**config.mk**
```make
export PLATFORM = ihp-sg13g2
export DESIGN_NAME = led_pwm_filament_driver_flat
export DESIGN_NICKNAME = d
export VERILOG_FILES = /design/src/rtl/led_pwm_filament_driver_if.sv /design/src/rtl/led_pwm_filament_driver.sv /design/src/flat_wrapper.sv
export SDC_FILE = /design/constraint.sdc
export NUM_CORES = 1
export LEC_CHECK = 0
export ABC_AREA = 1
export CAP_MARGIN = 20
export CORE_ASPECT_RATIO = 0.6
export CORE_MARGIN = 20
export CORE_UTILIZATION = 50
export DETAILED_ROUTE_END_ITERATION = 8
export DONT_BUFFER_PORTS = 1
export PLACE_DENSITY = 0.66
export SLEW_MARGIN = 10
export SYNTH_ARGS = -nofsm -noshare
export SYNTH_HDL_FRONTEND = slang
export SYNTH_SLANG_ARGS = --single-unit
```
**constraint.sdc**
```tcl
create_clock -name i_clk -period 1.8 [get_ports i_clk]
set_clock_uncertainty 0.15 [all_clocks]
set_input_delay 0.09 -clock i_clk [delete_from_list [all_inputs] [get_ports i_clk]]
set_output_delay 0.09 -clock i_clk [all_outputs]
set_load 0.01 [all_outputs]
```
**src/rtl/led_pwm_filament_driver_if.sv**
```systemverilog
// Purpose : Bundles the palette duty values and the LED drive lines of
//           led_pwm_filament_driver into one port.
// Signals : i_color_led_{red,green,blue}_value  8 bits per color LED
//           i_basic_led_lumin_value             8 bits per basic LED
//           o_color_led_{red,green,blue}        1 bit per color LED
//           o_basic_led                         1 bit per basic LED
//           o_period_start                      1-clock pulse per PWM period
// Modports: master = palette/board side, slave = PWM driver.
interface led_pwm_filament_driver_if #(
    parameter int unsigned parm_color_led_count = 4,
    parameter int unsigned parm_basic_led_count = 4
);
    logic [8*parm_color_led_count-1:0] i_color_led_red_value;
    logic [8*parm_color_led_count-1:0] i_color_led_green_value;
    logic [8*parm_color_led_count-1:0] i_color_led_blue_value;
    logic [8*parm_basic_led_count-1:0] i_basic_led_lumin_value;
    logic [parm_color_led_count-1:0]   o_color_led_red;
    logic [parm_color_led_count-1:0]   o_color_led_green;
    logic [parm_color_led_count-1:0]   o_color_led_blue;
    logic [parm_basic_led_count-1:0]   o_basic_led;
    logic                              o_period_start;

    modport master (
        output i_color_led_red_value, i_color_led_green_value,
               i_color_led_blue_value, i_basic_led_lumin_value,
        input  o_color_led_red, o_color_led_green, o_color_led_blue,
               o_basic_led, o_period_start
    );

    modport slave (
        input  i_color_led_red_value, i_color_led_green_value,
               i_color_led_blue_value, i_basic_led_lumin_value,
        output o_color_led_red, o_color_led_green, o_color_led_blue,
               o_basic_led, o_period_start
    );
endinterface

```
**src/rtl/led_pwm_filament_driver.sv**
```systemverilog
// Purpose : Registered PWM drive for RGB LED filaments and basic LEDs.
//           A shared prescaler and 0..254 step counter define a period of
//           255*parm_pwm_step_clocks clocks; every output is
//           (step < duty), registered, so all filaments rise together at
//           the period start.
// Ports   : i_clk    system clock (rising edge)
//           i_arstn  asynchronous active-low reset
//           i_leds   led_pwm_filament_driver_if.slave (duties in, drives out)
// Config  : LED_PWM_LATCH_AT_PERIOD_EN defined  -> duties captured only at the
//           period boundary (whole pulses). Undefined -> duties follow the
//           inputs every clock.
module led_pwm_filament_driver #(
    parameter int unsigned parm_color_led_count = 4,
    parameter int unsigned parm_basic_led_count = 4,
    parameter int unsigned parm_pwm_step_clocks = 16
) (
    input  logic                            i_clk,
    input  logic                            i_arstn,
    led_pwm_filament_driver_if.slave        i_leds
);
    localparam int unsigned LP_NC = parm_color_led_count;
    localparam int unsigned LP_NB = parm_basic_led_count;
    localparam int unsigned LP_NF = 3 * LP_NC + LP_NB;
    localparam logic [15:0] LP_PRESCALE_LAST = 16'(parm_pwm_step_clocks - 1);
    localparam logic [7:0]  LP_STEP_LAST     = 8'd254;

    logic [15:0]          r_prescale;
    logic [7:0]           r_step;
    logic [LP_NF-1:0]     r_drive;
    logic                 r_period_start;
    logic                 w_tick;
    logic                 w_boundary;
    logic [8*LP_NF-1:0]   w_duty_in;
    logic [8*LP_NF-1:0]   w_duty_cmp;
    logic [LP_NF-1:0]     w_drive_next;

    assign w_tick     = (r_prescale == LP_PRESCALE_LAST);
    assign w_boundary = (r_prescale == 16'd0) && (r_step == 8'd0);

    // Flattened duty vector: red, green, blue, basic from the LSB up.
    assign w_duty_in = {i_leds.i_basic_led_lumin_value,
                        i_leds.i_color_led_blue_value,
                        i_leds.i_color_led_green_value,
                        i_leds.i_color_led_red_value};

`ifdef LED_PWM_LATCH_AT_PERIOD_EN
    logic [8*LP_NF-1:0] r_duty;

    // Duties held for the whole period; captured only at the boundary.
    always_ff @(posedge i_clk or negedge i_arstn) begin
        if (!i_arstn) begin
            r_duty <= '0;
        end else if (w_boundary) begin
            r_duty <= w_duty_in;
        end
    end

    // The boundary compare must use the fresh input, not the old register.
    assign w_duty_cmp = w_boundary ? w_duty_in : r_duty;
`else
    assign w_duty_cmp = w_duty_in;
`endif

    // Per-filament duty compare.
    always_comb begin
        w_drive_next = '0;
        for (int unsigned f = 0; f < LP_NF; f++) begin
            w_drive_next[f] = (r_step < w_duty_cmp[8*f +: 8]);
        end
    end

    // Prescaler and step counter.
    always_ff @(posedge i_clk or negedge i_arstn) begin
        if (!i_arstn) begin
            r_prescale <= '0;
            r_step     <= '0;
        end else if (w_tick) begin
            r_prescale <= '0;
            r_step     <= (r_step == LP_STEP_LAST) ? 8'd0 : r_step + 8'd1;
        end else begin
            r_prescale <= r_prescale + 16'd1;
        end
    end

    // Output registers; the boundary cycle shows up one clock later.
    always_ff @(posedge i_clk or negedge i_arstn) begin
        if (!i_arstn) begin
            r_drive        <= '0;
            r_period_start <= 1'b0;
        end else begin
            r_drive        <= w_drive_next;
            r_period_start <= w_boundary;
        end
    end

    assign i_leds.o_color_led_red   = r_drive[0 +: LP_NC];
    assign i_leds.o_color_led_green = r_drive[LP_NC +: LP_NC];
    assign i_leds.o_color_led_blue  = r_drive[2*LP_NC +: LP_NC];
    assign i_leds.o_basic_led       = r_drive[3*LP_NC +: LP_NB];
    assign i_leds.o_period_start    = r_period_start;
endmodule

```
**src/flat_wrapper.sv**
```systemverilog
// flat-port wrapper written by rule: the top's interface ports become plain ports
module led_pwm_filament_driver_flat 
#(
    parameter int unsigned parm_color_led_count = 4,
    parameter int unsigned parm_basic_led_count = 4,
    parameter int unsigned parm_pwm_step_clocks = 16
)
  (i_clk, i_arstn, i_leds_i_color_led_red_value, i_leds_i_color_led_green_value, i_leds_i_color_led_blue_value, i_leds_i_basic_led_lumin_value, i_leds_o_color_led_red, i_leds_o_color_led_green, i_leds_o_color_led_blue, i_leds_o_basic_led, i_leds_o_period_start);
  led_pwm_filament_driver_if #(.parm_color_led_count(parm_color_led_count), .parm_basic_led_count(parm_basic_led_count)) i_leds_i ();
  input  logic i_clk;
  input  logic i_arstn;
  input wire logic [$bits(i_leds_i.i_color_led_red_value)-1:0] i_leds_i_color_led_red_value;
  input wire logic [$bits(i_leds_i.i_color_led_green_value)-1:0] i_leds_i_color_led_green_value;
  input wire logic [$bits(i_leds_i.i_color_led_blue_value)-1:0] i_leds_i_color_led_blue_value;
  input wire logic [$bits(i_leds_i.i_basic_led_lumin_value)-1:0] i_leds_i_basic_led_lumin_value;
  output wire logic [$bits(i_leds_i.o_color_led_red)-1:0] i_leds_o_color_led_red;
  output wire logic [$bits(i_leds_i.o_color_led_green)-1:0] i_leds_o_color_led_green;
  output wire logic [$bits(i_leds_i.o_color_led_blue)-1:0] i_leds_o_color_led_blue;
  output wire logic [$bits(i_leds_i.o_basic_led)-1:0] i_leds_o_basic_led;
  output wire logic [$bits(i_leds_i.o_period_start)-1:0] i_leds_o_period_start;
  assign i_leds_i.i_color_led_red_value = i_leds_i_color_led_red_value;
  assign i_leds_i.i_color_led_green_value = i_leds_i_color_led_green_value;
  assign i_leds_i.i_color_led_blue_value = i_leds_i_color_led_blue_value;
  assign i_leds_i.i_basic_led_lumin_value = i_leds_i_basic_led_lumin_value;
  assign i_leds_o_color_led_red = i_leds_i.o_color_led_red;
  assign i_leds_o_color_led_green = i_leds_i.o_color_led_green;
  assign i_leds_o_color_led_blue = i_leds_i.o_color_led_blue;
  assign i_leds_o_basic_led = i_leds_i.o_basic_led;
  assign i_leds_o_period_start = i_leds_i.o_period_start;
  led_pwm_filament_driver #(.parm_color_led_count(parm_color_led_count), .parm_basic_led_count(parm_basic_led_count), .parm_pwm_step_clocks(parm_pwm_step_clocks)) u_core (.i_clk(i_clk), .i_arstn(i_arstn), .i_leds(i_leds_i));
endmodule
```
# [Word-level counts from Yosys, hierarchy flattened]
# Cells that the tools add are included.
# Widths: inputs -> output; s select.
[word_totals] ff_bits=41 word_cells=29 out_inout_bits=17 in_bits=130
[op_classes] n_mux=2 eq_ne=2 n_lt_le_gt_ge=16 addsub=2 n_reduce_logical=3
[ops] cell="$lt 8x8->1" n=16
[ops] cell="$add 16x1->16 const B" n=1
[ops] cell="$eq 16x4->1 const B" n=1
[ops] cell="$logic_not 16->1" n=1
[ops] cell="$mux 16" n=1
[ops] cell="$add 8x1->8 const B" n=1
[ops] cell="$eq 8x8->1 const B" n=1
[ops] cell="$logic_not 8->1" n=1
[ops] cell="$mux 8" n=1
[ops] cell="$logic_and 1x1->1" n=1

# [Depth between registers and ports, before layout]
# Gate-level depths: netlist of run 1.
[depth] ltp_word=2 mapped_depth=11 mapped_depth_nobuf=9

# [Least setup slack after synthesis of run 1]
# Ideal clock, no wire load.
[synth_path] path_kind="flip-flop to flip-flop" from="register u_core.r_prescale[0]" to="register u_core.r_prescale[15]" slack_ns=0.325 synth_period_minus_slack_ns=1.475 t_arrival_ns=1.206 setup_time_ns=0.119 n_path_buf=0 required_time_ns=1.531 path_stages_with_launch=9 cell_sequence="dfrbpq_1 > nand2_2 > nor3_2 > nand4_1 > nor3_2 > nand4_1 > nor3_2 > nand3_1 > nand2_1"
[synth_between] elab_chain_cells=2 elab_cells_between_ends=3 classes_between="add/sub: 1; eq/ne: 1; mux: 1"
[synth_rtl] element="start: declaration" line="led_pwm_filament_driver.sv:27" source="logic [15:0] r_prescale;"
[synth_rtl] element="start signal: assignment" line="led_pwm_filament_driver.sv:81" source="r_prescale <= r_prescale + 16'd1;"
[synth_rtl] element="$add 16x1->16 / $eq 16x4->1 (equally long branches)" line="led_pwm_filament_driver.sv:81, led_pwm_filament_driver.sv:37"
[synth_rtl] element="$mux 16 *" line="led_pwm_filament_driver.sv:77" source="end else if (w_tick) begin"
# Mark *: on every way between the ends. The rest lies on a longest branch, timed or not.
# A chain may end at the register's enable or synchronous reset.

# [Worst setup path after layout of run 1]
[layout_path] from="register u_core.r_step[3]" to="register u_core.r_drive[11]"
[layout_between] elab_chain_cells=1
[layout_rtl] element="start: declaration" line="led_pwm_filament_driver.sv:28" source="logic [7:0] r_step;"
[layout_rtl] element="start signal: assignment" line="led_pwm_filament_driver.sv:79" source="r_step <= (r_step == LP_STEP_LAST) ? 8'd0 : r_step + 8'd1;"
[layout_rtl] element="$lt 8x8->1" line="led_pwm_filament_driver.sv:68" source="w_drive_next[f] = (r_step < w_duty_cmp[8*f +: 8]);"
[layout_rtl] element="via u_core.w_drive_next[11]" line="led_pwm_filament_driver.sv:35" source="logic [LP_NF-1:0] w_drive_next;"
[layout_rtl] element="end signal: assignment" line="led_pwm_filament_driver.sv:91" source="r_drive <= w_drive_next;"
[layout_rtl] element="end: declaration" line="led_pwm_filament_driver.sv:29" source="logic [LP_NF-1:0] r_drive;"
# The timed path passes the listed nets, and every way through them passes these cells.

==> summary.md, run 1 <==
| Metric | Value |
|---|---|
| Outcome | `finished, violations left` |
| Failing checks | `hold timing` |
| Setup Viol. Count Final | `0` |
| Critical Path Sink Type | `register` |
| Yosys reg bits | `41` |
| Critical Path End | `u_core.r_drive[11]` |
| Fin. Hold Viols | `1` |
| # clock sinks | `41` |
| Global route overflow | `0` |
| Via count of the routed design | `3398` |
| First-pass GRT wire length | `~23 mm` |
| Syn nets | `584` |
| Worst Path Required | `approximately 1.8 ns` |
| Starting density of the core | `0.540` |
| Max cap viols | `0` |
| DRT Metal2 WL | `7.80 mm` |
| Tap cells | `0` |
| Count of TritonRoute iterations in the first routing pass | `4` |
| TritonCTS clock tree | `built` |
| Cell variety after synth | `19` |
| Area Overhead vs Synth | `18.6%` |
| Final hold slack | `-0.00139 ns` |
| Row Count | `20` |
| Worst setup SP type | `register` |
| IO Port Bufs | `0` |
| Synthesized cell area | `5520 um^2` |
| Vias in the first global route | `roughly 3.3k` |
| Final wirelength | `15.7 mm` |
| Pwr dens | `263 nW/um^2` |
| Period utilisation layout | `0.926` |
| Nets@finish | `656` |
| Clock Tree Root | `buf_4` |
| Worst VDD drop | `7.83 mV` |
| Slew @ Worst Pin | `roughly 0.28 ns` |
| Max-slew violations | `0` |
| Top-Level Pins | `147` |
| Share of layout cells above drive strength 1 | `0.0508` |
| Cells on worst reg2reg path | `10` |
| Clock Path Buffers | `2` |
| Clk pin slew, worst setup/hold paths | `0.04 ns` |
| Metal3 wire length | `~7.1 mm` |
| Residual DRC count | `0` |
| Worst r2r src | `u_core.r_step[3]` |
| Yosys warning total | `1` |
| Routed Antenna Nets | `0` |
| Final GP Congestion | `between 0.5 and 0.6` |
| Antenna diode count | `0` |
| CTS H-tree depth | `3` |
| Core ar. | `10200 um^2` |
| Uppermost routed layer | `Metal4` |
| TritonCTS Buffers | `9` |
| Die Ht | `~120 um` |
| Achievable frequency | `~600 MHz` |
| Total track usage | `0.0970` |
| Avg WL per Cell | `between 20 and 30 um` |
| Initial antenna violation count | `0` |
| Syn Inst Count | `454` |
| Crit path kind | `reg2reg` |
| Worst rel slew slack | `0.889` |
| Worst R2R End | `u_core.r_drive[11]` |
| Crit Path Max Fanout | `8` |
| Mean area per synthesized cell | `12.2 um^2` |
| Drt initial violations | `approximately 160` |
| Register area share after synthesis | `0.364` |
| Worst skew pair latency | `0.23 ns` |
| Crit path DAT | `1.63 ns` |
| Die area | `21300 um^2` |
| Reg2Reg Setup Slack | `0.13 ns` |
| Worst Hold Class | `in2reg` |
| Vias per inst | `between 6 and 7` |
| Die X-Extent | `176 um` |
| Setup_tns | `0 ns` |
| Post-route minimum period | `1.67 ns` |
| Largest net degree at the start of global routing | `42` |
| Metal4 wire length | `729 um` |
| Critical path launch point | `u_core.r_step[3]` |
| Pleak | `0.264 uW` |
| HPWL after DPL | `approximately 12 mm` |
| Max-fanout violation count | `0` |
-- registers in the layout, summed over array words and instances, names as in the netlist --
name	flops
u_core.i_leds.o_period_start	1
u_core.r_drive	16
u_core.r_prescale	16
u_core.r_step	8
-- worst min-delay path by stage --
stage                                        from                            to  slack [ns]  depth (start not counted)
6_report       i_leds_i_basic_led_lumin_value[12]            u_core.r_drive[13]      -0.001                          4
5_1_grt        i_leds_i_basic_led_lumin_value[12]            u_core.r_drive[13]       0.008                          4
4_1_cts        i_leds_i_basic_led_lumin_value[12]            u_core.r_drive[13]       0.006                          4
3_5_place_dp                              i_arstn         u_core.r_prescale[11]        0.06                          0
3_3_place_gp                              i_arstn         u_core.r_prescale[11]        0.06                          0
2_1_floorplan                             i_arstn  u_core.i_leds.o_period_start        0.04                          0
-- worst max-delay path, stage by stage, from the launching register on --
cell,delay (ns)
dfrbpq_1,0.25
inv_1,0.14
buf_2,0.15
a22oi_1,0.10
nor2b_1,0.12
o21ai_1,0.06
o21ai_1,0.05
o21ai_1,0.06
nand2_1,0.05
o21ai_1,0.04
dlygate4sd3_1,0.38
-- placed cells by master (no fill, tap or decap), types with 11 or more instances in the layout --
cell type,n
buf_4,11
a22oi_1,79
nor2_1,49
dfrbpq_1,39
nor3_1,20
dlygate4sd3_1,42
buf_1,40
nand2_1,24
inv_1,84
o21ai_1,71
-- repair_timing --
item                                    CTS  global route
hold endpoints to repair                 57             0
endpoints found under the setup margin    0            11
setup buffers                             0             3
resized for setup                         0            13
hold buffers                             42             0
-- report_power, final --
| group | total, uW | internal (uW) | switching, uW |
|---|---|---|---|
| clock | 413 | 195 | 217 |
| combinational | 132 | 72.7 | 59.0 |
| sequential | 1180 | 1170 | 1.85 |
| total | 1720 | 1440 | 278 |
-- per-layer routing --
| metal | track usage | up-vias |
|---|---|---|
| Metal4 | 0.00778 | 0 |
| Metal2 | 0.240 | 1543 |
| Metal1 | - | 1736 |
| Metal5 | 0 | - |
| Metal3 | 0.154 | 119 |
-- cell usage after synthesis --
| cell | n | area, um^2 |
|---|---|---|
| o21ai_1 | 71 | 644 |
| nor2_1 | 49 | 356 |
| nor3_2 | 3 | 49.0 |
| nand3_1 | 10 | 90.7 |
| nor4_1 | 6 | 65.3 |
| and2_1 | 2 | 18.1 |
| nand2_1 | 24 | 174 |
| nor2b_1 | 7 | 63.5 |
| a22oi_1 | 79 | 857 |
| nand4_1 | 5 | 54.4 |
| inv_1 | 81 | 441 |
| nand2b_1 | 10 | 90.7 |
| dfrbpq_1 | 41 | 2010 |
| buf_1 | 29 | 210 |
| nor3_1 | 20 | 181 |
| nand2_2 | 1 | 10.9 |
| xnor2_1 | 9 | 131 |
| a21oi_1 | 5 | 45.4 |
| xor2_1 | 2 | 29.0 |
-- cell type report --
type                            instances  area (um^2)
Fill cell                             564         3680
Sequential cell                        41         2010
Clock inverter                          7         38.1
Timing Repair Buffer                   90         1060
Clock buffer                            9          131
Inverter                               81          448
Multi-Input combinational cell        303         2860
-- cell families (layout without fill, tap and decap cells) --
kind of cell | count (synthesis) | count (layout) | share of synthesized area
simple gates | 137 | 137 | 0.209
xor+xnor | 11 | 11 | 0.0289
compound gates | 155 | 155 | 0.280
flops | 41 | 41 | 0.364
buf+inv | 110 | 187 | 0.118
-- per-stage QoR --
step	area [um^2]	setup slack, ns	utilization	std cells	total power, uW
6_report	6550	0.134	0.640	531	1720
5_1_grt	6550	-0.00183	0.640	531	1780
4_1_cts	6450	0.0155	0.630	521	1720
3_5_place_dp	5590	0.0765	0.546	463	1250
3_3_place_gp	5590	0.241	0.546	463	1250
2_1_floorplan	5520	0.325	-	454	1240
No activity file was read; power rests on OpenSTA's default activity.
==> inputs of run 2 (changes only) <==
BUFFER_PORTS_ARGS = -buffer_cell sg13g2_buf_4   (was default)
DONT_BUFFER_PORTS = default   (was 1)
PLACE_DENSITY = 0.82   (was 0.66)
==> summary.md, run 2 (synthesized netlist as in run 1, its figures left out) <==
| Metric | Value |
|---|---|
| Routed Antenna Nets | `0` |
| Drt initial violations | `about 260` |
| Row Count | `20` |
| Die X-Extent | `~180 um` |
| Tap cells | `0` |
| Fin. Hold Viols | `0` |
| Cells on Worst Hold Path | `5` |
| Metal4 wire length | `905 um` |
| Nets@finish | `789` |
| Dpl ws | `between 0.04 and 0.05 ns` |
| TritonCTS Buffers | `9` |
| First-pass GRT wire length | `roughly 27 mm` |
| Avg WL per Cell | `27.2 um` |
| Residual DRC count | `0` |
| Total track usage | `0.114` |
| Worst Path Required | `1.76 ns` |
| Core ar. | `10200 um^2` |
| Top-Level Pins | `147` |
| CTS H-tree depth | `3` |
| IO Port Bufs | `146` |
| Initial antenna violation count | `0` |
| Via count of the routed design | `4024` |
| Period utilisation layout | `0.960` |
| Vias in the first global route | `3807` |
| Clock Tree Root | `buf_4` |
| Count of TritonRoute iterations in the first routing pass | `5` |
| TritonCTS clock tree | `built` |
| Clock Path Buffers | `2` |
| Commonest non-fill, non-tap cells in the layout | `buf_4 (158), inv_1 (84), a22oi_1 (79)` |
| Final WS setup | `between 0.07 and 0.08 ns` |
| RSZ-0062 raised after global routing | `false` |
| Starting density of the core | `0.540` |
| # clock sinks | `41` |
| Post-route minimum period | `between 1.5 and 2 ns` |
| Area Overhead vs Synth | `54.2%` |
| Pleak | `0.192 uW` |
| Clk pin slew, worst setup/hold paths | `around 0.050 ns` |
| Setup_tns | `0 ns` |
| Worst rel slew slack | `0.885` |
| Largest registers | `u_core.r_drive (16), u_core.r_prescale (16), u_core.r_step (8)` |
| CP max stage delay | `0.21 ns` |
| Largest net degree at the start of global routing | `9` |
| Outcome | `finished, final reports clean` |
| Die Ht | `121 um` |
| Worst Hold Class | `in2reg` |
| Setup Viol. Count Final | `0` |
| Crit path DAT | `1.69 ns` |
| Crit Path Max Fanout | `5` |
| Worst skew pair latency | `0.23 ns` |
| Total Power | `1900 uW` |
| Final GP Congestion | `~0.60` |
| DRT Metal2 WL | `9.00 mm` |
| Commonest non-fill, non-tap cell in the layout | `buf_4` |
| Worst VDD drop | `5.93 mV` |
| Critical Path Sink Type | `register` |
| Uppermost routed layer | `Metal4` |
| Slew @ Worst Pin | `0.289 ns` |
| Max cap viols | `0` |
| Vias per inst | `a little over 6` |
| CP Cell Sequence | `nand2_2 -> nor3_2 -> nand4_1 -> buf_2 -> nor3_2 -> nand4_1 -> buf_2 -> nor2_1 -> nand3_1 -> nand2_1 -> nand2_1` |
| Die area | `21300 um^2` |
| Metal3 wire length | `8.19 mm` |
| Max-slew violations | `0` |
| Critical-path top delay cell | `dfrbpq_1` |
| Crit path kind | `reg2reg` |
| Global route overflow | `0` |
| Achievable frequency | `just under 600 MHz` |
| Max-fanout violation count | `0` |
| Final wirelength | `18.1 mm` |
| HPWL after DPL | `about 14 mm` |
| Final hold slack | `0.0182 ns` |
| Worst setup SP type | `register` |
| Pwr dens | `223 nW/um^2` |
| Cells on worst reg2reg path | `11` |
| Share of layout cells above drive strength 1 | `0.259` |
| Antenna diode count | `0` |
==> run 2: cell types whose count changed in the layout (fill, tap and decap cells not counted), sizes merged <==
cell | previous run | this run
buf | 57 | 200
dlygate4sd3 | 42 | 32
==> run 2: what timing repair did <==
item                                    4_1_cts  5_1_grt
hold buffers                                 32        0
endpoints found under the setup margin        0       10
setup buffers                                 0        4
hold endpoints to repair                     19        0
gates resized for setup                       0       13
==> run 2: cell type report <==
| class | count | area, um^2 |
|---|---|---|
| clock inverters | 7 | 38.1 |
| clock buffers | 9 | 131 |
| inverters | 81 | 459 |
| repair buffers | 223 | 3010 |
| multi-input cells | 303 | 2860 |
| flip-flops and latches | 41 | 2010 |
| fillers | 377 | 1720 |
==> run 2: final timing paths <==
path / to / slack [ns] / start
max in group asynchronous: u_core.r_drive[7] / 0.73 / i_arstn
setup / recovery: u_core.r_prescale[15] / 0.07 / u_core.r_prescale[0]
hold / removal: u_core.r_drive[15] / 0.02 / i_leds_i_basic_led_lumin_value[29]
hold reg to reg: u_core.r_prescale[0] / 0.13 / u_core.r_prescale[0]
min in group asynchronous: u_core.r_drive[12] / 0.28 / i_arstn
setup reg to reg: u_core.r_prescale[15] / 0.07 / u_core.r_prescale[0]
==> run 2: per-layer routing <==
layer	up-vias	track usage
Metal5	-	0
Metal4	0	0
Metal3	177	0.177
Metal2	1841	0.294
Metal1	2006	-
==> run 2: stage by stage <==
stage | util | instance area [um^2] | cells
6_report | 0.832 | 8510 | 664
3_3_place_gp | 0.757 | 7750 | 612
5_1_grt | 0.832 | 8510 | 664
3_5_place_dp | 0.757 | 7750 | 612
4_1_cts | 0.825 | 8440 | 660
2_1_floorplan | - | 5520 | 454
==> run 2: power by group <==
group	internal, uW	switching [uW]
registers	1170	0.658
logic	194	99.9
clock network	196	232
total	1560	333
==> run 2: worst max-delay path: cells and delay by family (launching register included) <==
family	cells	cell delay (ns)
AND/OR/NAND/NOR	9	1.01
buffers and inverters	2	0.24
flip-flops	1	0.21
